===== config.mk =====
export PLATFORM = ihp-sg13g2
export DESIGN_NAME = arp_handler_tx
export DESIGN_NICKNAME = d
export VERILOG_FILES = /design/src/rtl/eth_pkg.sv /design/src/rtl/crc32_d8.sv /design/src/rtl/arp_handler_tx.sv
export SDC_FILE = /design/constraint.sdc
export NUM_CORES = 1
export LEC_CHECK = 0
export BUFFER_PORTS_ARGS = -buffer_cell sg13g2_buf_4
export CAP_MARGIN = 20
export CORE_MARGIN = 25
export CORE_UTILIZATION = 37
export DETAILED_ROUTE_END_ITERATION = 12
export PLACE_DENSITY = 0.63
export SYNTH_ARGS = -nofsm -noshare
export SYNTH_HDL_FRONTEND = slang
export SYNTH_SLANG_ARGS = --single-unit

===== constraint.sdc =====
create_clock -name mac_gmii_tx_clk -period 4.22 [get_ports mac_gmii_tx_clk]
set_input_delay 0.633 -clock mac_gmii_tx_clk [delete_from_list [all_inputs] [get_ports mac_gmii_tx_clk]]
set_output_delay 0.633 -clock mac_gmii_tx_clk [all_outputs]
set_load 0.05 [all_outputs]

===== src/rtl/eth_pkg.sv =====
// eth_pkg: Ethernet/ARP constants, TX state encoding and field bundle shared by
// the ARP transmit path and the CRC helper.
package eth_pkg;
    localparam logic [15:0] HTYPE         = 16'h0001;
    localparam logic [15:0] PTYPE         = 16'h0800;
    localparam logic [7:0]  HLEN          = 8'h06;
    localparam logic [7:0]  PLEN          = 8'h04;
    localparam logic [15:0] OPER_RQ       = 16'h0001;
    localparam logic [15:0] OPER_RESP     = 16'h0002;
    localparam logic [15:0] ETHERTYPE_ARP = 16'h0806;
    localparam logic [47:0] MAC_BCAST     = 48'hFFFF_FFFF_FFFF;
    localparam logic [47:0] MAC_Z         = 48'h0;
    localparam logic [7:0]  PREAMBLE_BYTE = 8'h55;
    localparam logic [7:0]  SFD_BYTE      = 8'hD5;
    localparam logic [31:0] CRC32_POLY    = 32'hEDB8_8320;
    localparam logic [31:0] CRC32_INIT    = 32'hFFFF_FFFF;

    localparam int PREAMBLE_LEN = 7;
    localparam int SFD_LEN      = 1;
    localparam int HEADER_LEN   = 14;
    localparam int PAYLOAD_LEN  = 28;
    localparam int PAD_LEN      = 18;
    localparam int FCS_LEN      = 4;

    typedef enum logic [2:0] {
        ARP_TX_IDLE,
        ARP_TX_PREAMBLE,
        ARP_TX_SFD,
        ARP_TX_HEADER,
        ARP_TX_PAYLOAD,
        ARP_TX_PAD,
        ARP_TX_FCS,
        ARP_TX_IFG
    } arp_tx_state_t;

    typedef struct packed {
        logic        oper;
        logic [47:0] local_mac;
        logic [31:0] local_ip;
        logic [47:0] target_mac;
        logic [31:0] target_ip;
    } arp_tx_fields_t;

    // IDLE and IFG report 1; the IFG length is a parameter of the user.
    function automatic int state_len(arp_tx_state_t s);
        return s == ARP_TX_PREAMBLE ? PREAMBLE_LEN :
               s == ARP_TX_SFD      ? SFD_LEN      :
               s == ARP_TX_HEADER   ? HEADER_LEN   :
               s == ARP_TX_PAYLOAD  ? PAYLOAD_LEN  :
               s == ARP_TX_PAD      ? PAD_LEN      :
               s == ARP_TX_FCS      ? FCS_LEN      : 1;
    endfunction

    function automatic arp_tx_state_t next_state(arp_tx_state_t s);
        return s == ARP_TX_PREAMBLE ? ARP_TX_SFD     :
               s == ARP_TX_SFD      ? ARP_TX_HEADER  :
               s == ARP_TX_HEADER   ? ARP_TX_PAYLOAD :
               s == ARP_TX_PAYLOAD  ? ARP_TX_PAD     :
               s == ARP_TX_PAD      ? ARP_TX_FCS     :
               s == ARP_TX_FCS      ? ARP_TX_IFG     : ARP_TX_IDLE;
    endfunction
endpackage


===== src/rtl/crc32_d8.sv =====
// crc32_d8: next CRC32 register value after one byte, reflected polynomial,
// LSB of the byte first. Purely combinational.
module crc32_d8
    import eth_pkg::*;
(
    input  logic [31:0] crc_i,
    input  logic [7:0]  data_i,
    output logic [31:0] crc_o
);
    always_comb begin
        crc_o = crc_i ^ {24'h0, data_i};
        for (int i = 0; i < 8; i++)
            crc_o = crc_o[0] ? (crc_o >> 1) ^ CRC32_POLY : crc_o >> 1;
    end
endmodule


===== src/rtl/arp_handler_tx.sv =====
// arp_handler_tx: serialises one Ethernet II ARP request/reply frame onto GMII TX
// per accepted request, followed by the inter-frame gap.
module arp_handler_tx
    import eth_pkg::*;
#(
    parameter int IFG_BYTES = 12
) (
    input  logic        mac_gmii_tx_clk,
    input  logic        mac_gmii_tx_rst,
    input  logic        arp_tx_req,
    input  logic        arp_tx_oper,
    input  logic [47:0] local_mac,
    input  logic [31:0] local_ip,
    input  logic [47:0] target_mac,
    input  logic [31:0] target_ip,
    output logic        arp_tx_ready,
    output logic        arp_tx_done,
    output logic [7:0]  mac_gmii_txd,
    output logic        mac_gmii_tx_en,
    output logic        mac_gmii_tx_er
);
    localparam int CNT_W = IFG_BYTES > 31 ? $clog2(IFG_BYTES) : 5;

    arp_tx_state_t    state_q, state_d;
    logic [CNT_W-1:0] cnt_q, cnt_d;
    arp_tx_fields_t   fields_q, fields_d;
    logic [31:0]      crc_q, crc_d, crc_next, fcs_sh;
    logic [7:0]       txd_q, txd_d;
    logic             tx_en_q, tx_en_d, done_q, done_d, ready_q, ready_d;
    logic             accept, cnt_last;
    logic [111:0]     hdr, hdr_sh;
    logic [223:0]     pay, pay_sh;
    int               last;

    // Everything is computed for the byte about to be registered (state_d/cnt_d),
    // so the output register holds the byte of the state it has just entered.
    always_comb begin
        last     = state_q == ARP_TX_IFG ? IFG_BYTES - 1 : state_len(state_q) - 1;
        cnt_last = int'(cnt_q) == last;
        accept   = state_q == ARP_TX_IDLE && arp_tx_req;
        fields_d = accept ? {arp_tx_oper, local_mac, local_ip, target_mac, target_ip} : fields_q;
        state_d  = accept ? ARP_TX_PREAMBLE :
                   (state_q != ARP_TX_IDLE && cnt_last) ? next_state(state_q) : state_q;
        cnt_d    = (accept || cnt_last) ? '0 : cnt_q + CNT_W'(1);
        hdr      = {fields_q.oper ? fields_q.target_mac : MAC_BCAST, fields_q.local_mac, ETHERTYPE_ARP};
        pay      = {HTYPE, PTYPE, HLEN, PLEN, fields_q.oper ? OPER_RESP : OPER_RQ,
                    fields_q.local_mac, fields_q.local_ip,
                    fields_q.oper ? fields_q.target_mac : MAC_Z, fields_q.target_ip};
        hdr_sh   = hdr << {cnt_d, 3'b000};
        pay_sh   = pay << {cnt_d, 3'b000};
        fcs_sh   = ~crc_q >> {cnt_d, 3'b000};
        txd_d    = state_d == ARP_TX_PREAMBLE ? PREAMBLE_BYTE :
                   state_d == ARP_TX_SFD      ? SFD_BYTE      :
                   state_d == ARP_TX_HEADER   ? hdr_sh[111:104] :
                   state_d == ARP_TX_PAYLOAD  ? pay_sh[223:216] :
                   state_d == ARP_TX_FCS      ? fcs_sh[7:0]   : 8'h00;
        tx_en_d  = !(state_d inside {ARP_TX_IDLE, ARP_TX_IFG});
        done_d   = state_q == ARP_TX_FCS && cnt_last;
        ready_d  = state_d == ARP_TX_IDLE;
    end

    crc32_d8 u_crc (
        .crc_i  (crc_q),
        .data_i (txd_d),
        .crc_o  (crc_next)
    );

    // The register already holds all 60 frame bytes when the first FCS byte is formed.
    always_comb begin
        crc_d = state_d == ARP_TX_SFD ? CRC32_INIT :
                (state_d inside {ARP_TX_HEADER, ARP_TX_PAYLOAD, ARP_TX_PAD}) ? crc_next : crc_q;
    end

    always_ff @(posedge mac_gmii_tx_clk or posedge mac_gmii_tx_rst) begin
        if (mac_gmii_tx_rst) begin
            state_q  <= ARP_TX_IDLE;
            cnt_q    <= '0;
            fields_q <= '0;
            crc_q    <= CRC32_INIT;
            txd_q    <= 8'h00;
            tx_en_q  <= 1'b0;
            done_q   <= 1'b0;
            ready_q  <= 1'b1;
        end else begin
            state_q  <= state_d;
            cnt_q    <= cnt_d;
            fields_q <= fields_d;
            crc_q    <= crc_d;
            txd_q    <= txd_d;
            tx_en_q  <= tx_en_d;
            done_q   <= done_d;
            ready_q  <= ready_d;
        end
    end

    assign mac_gmii_txd   = txd_q;
    assign mac_gmii_tx_en = tx_en_q;
    assign mac_gmii_tx_er = 1'b0;
    assign arp_tx_done    = done_q;
    assign arp_tx_ready   = ready_q;
endmodule


==> run summary <==
R2R cell count: 18
Worst path most repeated cell: nand3_1
Clk root buf: buf_8
Minimum clock period: 3.86 ns
CTS max path bufs: 3
Fin. max-slew vios: 0
Max-fanout violation count: 0
Die Span X: 292 um
Hold_buf cts: 0
Pin count of the biggest net entering global routing: 9
First-pass GRT wire length: 79600 um
WP buf/inv: 3
Htree depth: 2
Final Hold Vio Count: 0
Most common cell after layout, fill and taps aside: mux2_1
RSZ-0062 raised after global routing: no
FF-to-FF Start: cnt_q[0]$_DFF_PP0_
Yosys cell types: 43
Clock Sinks: 212
Seq/Total Area, Yosys: 0.478
Syn_area_per_cell: 19.2 um2
WP data required: 4.39 ns
IO buf count: 174
Slowest CP cell: xnor2_1
Commonest cells after routing, fill and taps aside: 220 x mux2_1, 212 x dfrbpq_1, 175 x buf_4
CP delay by family, top: simple AND/OR/NAND/NOR gates
Clock transition at path regs: 0.03 ns
Worst EP arrival: 4.03 ns
# setup viols final: 0
HP Class: reg2reg
1st-iter DRT viols: 577
Crit. End Element: register
Routed Antenna Nets: 0
Slew HR: 0.808
Antenna violations before repair: 0
Synth area leader: dfrbpq_1
CP Launch Type: input pin
Synth Net Count: 1298
Synthesis Warnings: 1
Cell Chain, Critical Path: buf_4 > nor2b_1 > a22oi_1 > nand4_1 > and3_1 > buf_1 > buf_1 > mux2_1 > nand3_1 > nand3_1 > a21oi_1 > nand3_1 > xor2_1 > xnor2_1 > xnor2_1 > xor2_1 > o21ai_1
# DRC: 0
Starting density of the core: 0.378
Layout area overhead: 17.7%
Post-synthesis cell area: 21700 um2
CTS tree: built
Gr usage total: 0.0826
PostCTS Resize Cnt: 0
Worst ir drop on vdd: 0.00645 V
GRT overflow: 0
Fin Clk Skew: 0.0173 ns
PwrDens: 410 nW/um2
Per-cell routed wire length: 39.3 um
Fin util: 0.445
Floorplan row count: 63
FF-to-FF setup slack: 0.39 ns
Register bit total from synthesis: 212
Min-Delay Endpoint: fields_q[19]$_DFFE_PP0P_
Pleak: 2180 nW
HPWL Detailed: 44700 um
Area share of the largest cell type after synthesis: 0.478
CP Class: in2reg
Worst hold stages: 2
TritonCTS Buffers: 32
Max-cap violations: 0
Post-Syn Instances: 1134
Antenna diodes: 0
Tap cell count: 0
Die Ht: 292 um
Fmax: 259 MHz
Post-CTS Setup Bufs: 0
Fraction of layout cells with a size suffix above 1: 0.180
Core region area: 57500 um2
Hold wc startpoint: fields_q[19]$_DFFE_PP0P_
Via density: 6.83
Vias in the first global route: 10300
Crit path largest cell delay: 0.37 ns
Crit share post-route: 0.914
DR vias: 9432
I/O pins: 176
R2r endpoint: crc_q[18]$_DFFE_PP1P_
Placer Congestion: 0.551
Pin slew with the least headroom to its limit: 0.481 ns
Drt first pass iters: 5
Drt total wl: 54200 um
Status: completed
Crit Path Max Fanout: 8
Final Net Count: 1545
Die area: 85400 um2
Setup TNS: 0 ns
Skew-Pair Late Insertion Delay: 0.31 ns
Largest cells by area after synthesis: dfrbpq_1 48%, mux2_1 18%, o21ai_1 3.7%, xnor2_1 2.9%, nand2_1 2.5%
[cell usage after synthesis, drive strengths merged]
cell type,n
mux2,220
dfrbpq,212
buf,90
o21ai,88
nand2,80
nor2,48
xnor2,44
a22oi,43
xor2,36
a21oi,34
nand3,29
inv,27
a221oi,25
nand4,25
nor3,20
nand2b,19
and2,16
or2,16
a21o,14
nor2b,13
and4,9
nor4,9
and3,5
or4,4
nand3b,3
mux4,2
or3,2
tielo,1
[kinds of logic after synthesis]
| kind of cell | synth area share |
|---|---|
| DFF | 0.478 |
| and+or+nand+nor | 0.126 |
| other | 0.000334 |
| muxes | 0.187 |
| xor gates and xnor gates | 0.0535 |
| buffers and inverters | 0.0571 |
| AOI/OAI and AO/OA | 0.0977 |
[report_power, final]
group	internal [mW]	switching [mW]	total (mW)
Sequential	4.14	0.469	4.61
Clock	1.05	0.577	1.63
Combinational	1.91	2.32	4.23
Total	7.10	3.36	10.5
[how the worst max path moves through the flow]
stage,from,to,depth (start not counted)
detailed placement,arp_tx_req,crc_q[18]$_DFFE_PP1P_,16
CTS,cnt_q[0]$_DFF_PP0_,crc_q[18]$_DFFE_PP1P_,18
finish,arp_tx_req,crc_q[7]$_DFFE_PP1P_,17
global route,cnt_q[0]$_DFF_PP0_,crc_q[18]$_DFFE_PP1P_,18
floorplan,arp_tx_req,crc_q[22]$_DFFE_PP1P_,19
global placement,arp_tx_req,crc_q[25]$_DFFE_PP1P_,17
[routing by layer]
layer	part of all wire	vias up	wire, um	global-route usage
Metal3	0.47	264	25600	0.141
Metal4	0.035	12	1890	0.00161
Metal1	-	4721	-	-
Metal5	0.00068	-	37	0
Metal2	0.49	4435	26700	0.193
[worst reg2reg max path: cells and delay by family, from the launching register on]
kind | cells | stage delay (ns)
AO/OA/AOI/OAI | 3 | 0.45
XOR/XNOR | 4 | 1.05
buffers and inverters | 6 | 0.98
flip-flops | 1 | 0.25
multiplexers | 1 | 0.19
AND/OR/NAND/NOR | 4 | 0.77
[registers in the layout, indices dropped and copies added (netlist names)]
register,cells
mac_gmii_txd,8
crc_q,32
fields_q,161
mac_gmii_tx_en,1
arp_tx_ready,1
state_q,3
cnt_q,5
arp_tx_done,1
[final cells by class]
type	count	area [um2]
Clock inverter	1	10.9
Tie cell	1	7.26
Clock buffer	33	1390
Inverter	27	178
Multi-Input combinational cell	804	10100
Sequential cell	212	10400
Fill cell	3362	31900
Timing Repair Buffer	303	3510
[through the flow]
stage	area (um2)	hold WS [ns]	setup slack (ns)	instances	power, mW
CTS	25600	0.306	0.443	1381	10.4
global route	25600	0.324	0.115	1381	11.0
detailed placement	24200	0.299	0.128	1347	8.78
finish	25600	0.303	0.363	1381	10.5
global placement	24200	0.297	0.231	1347	8.76
floorplan	21700	0.272	1.08	1134	7.68
(Power assumes the default switching activity.)
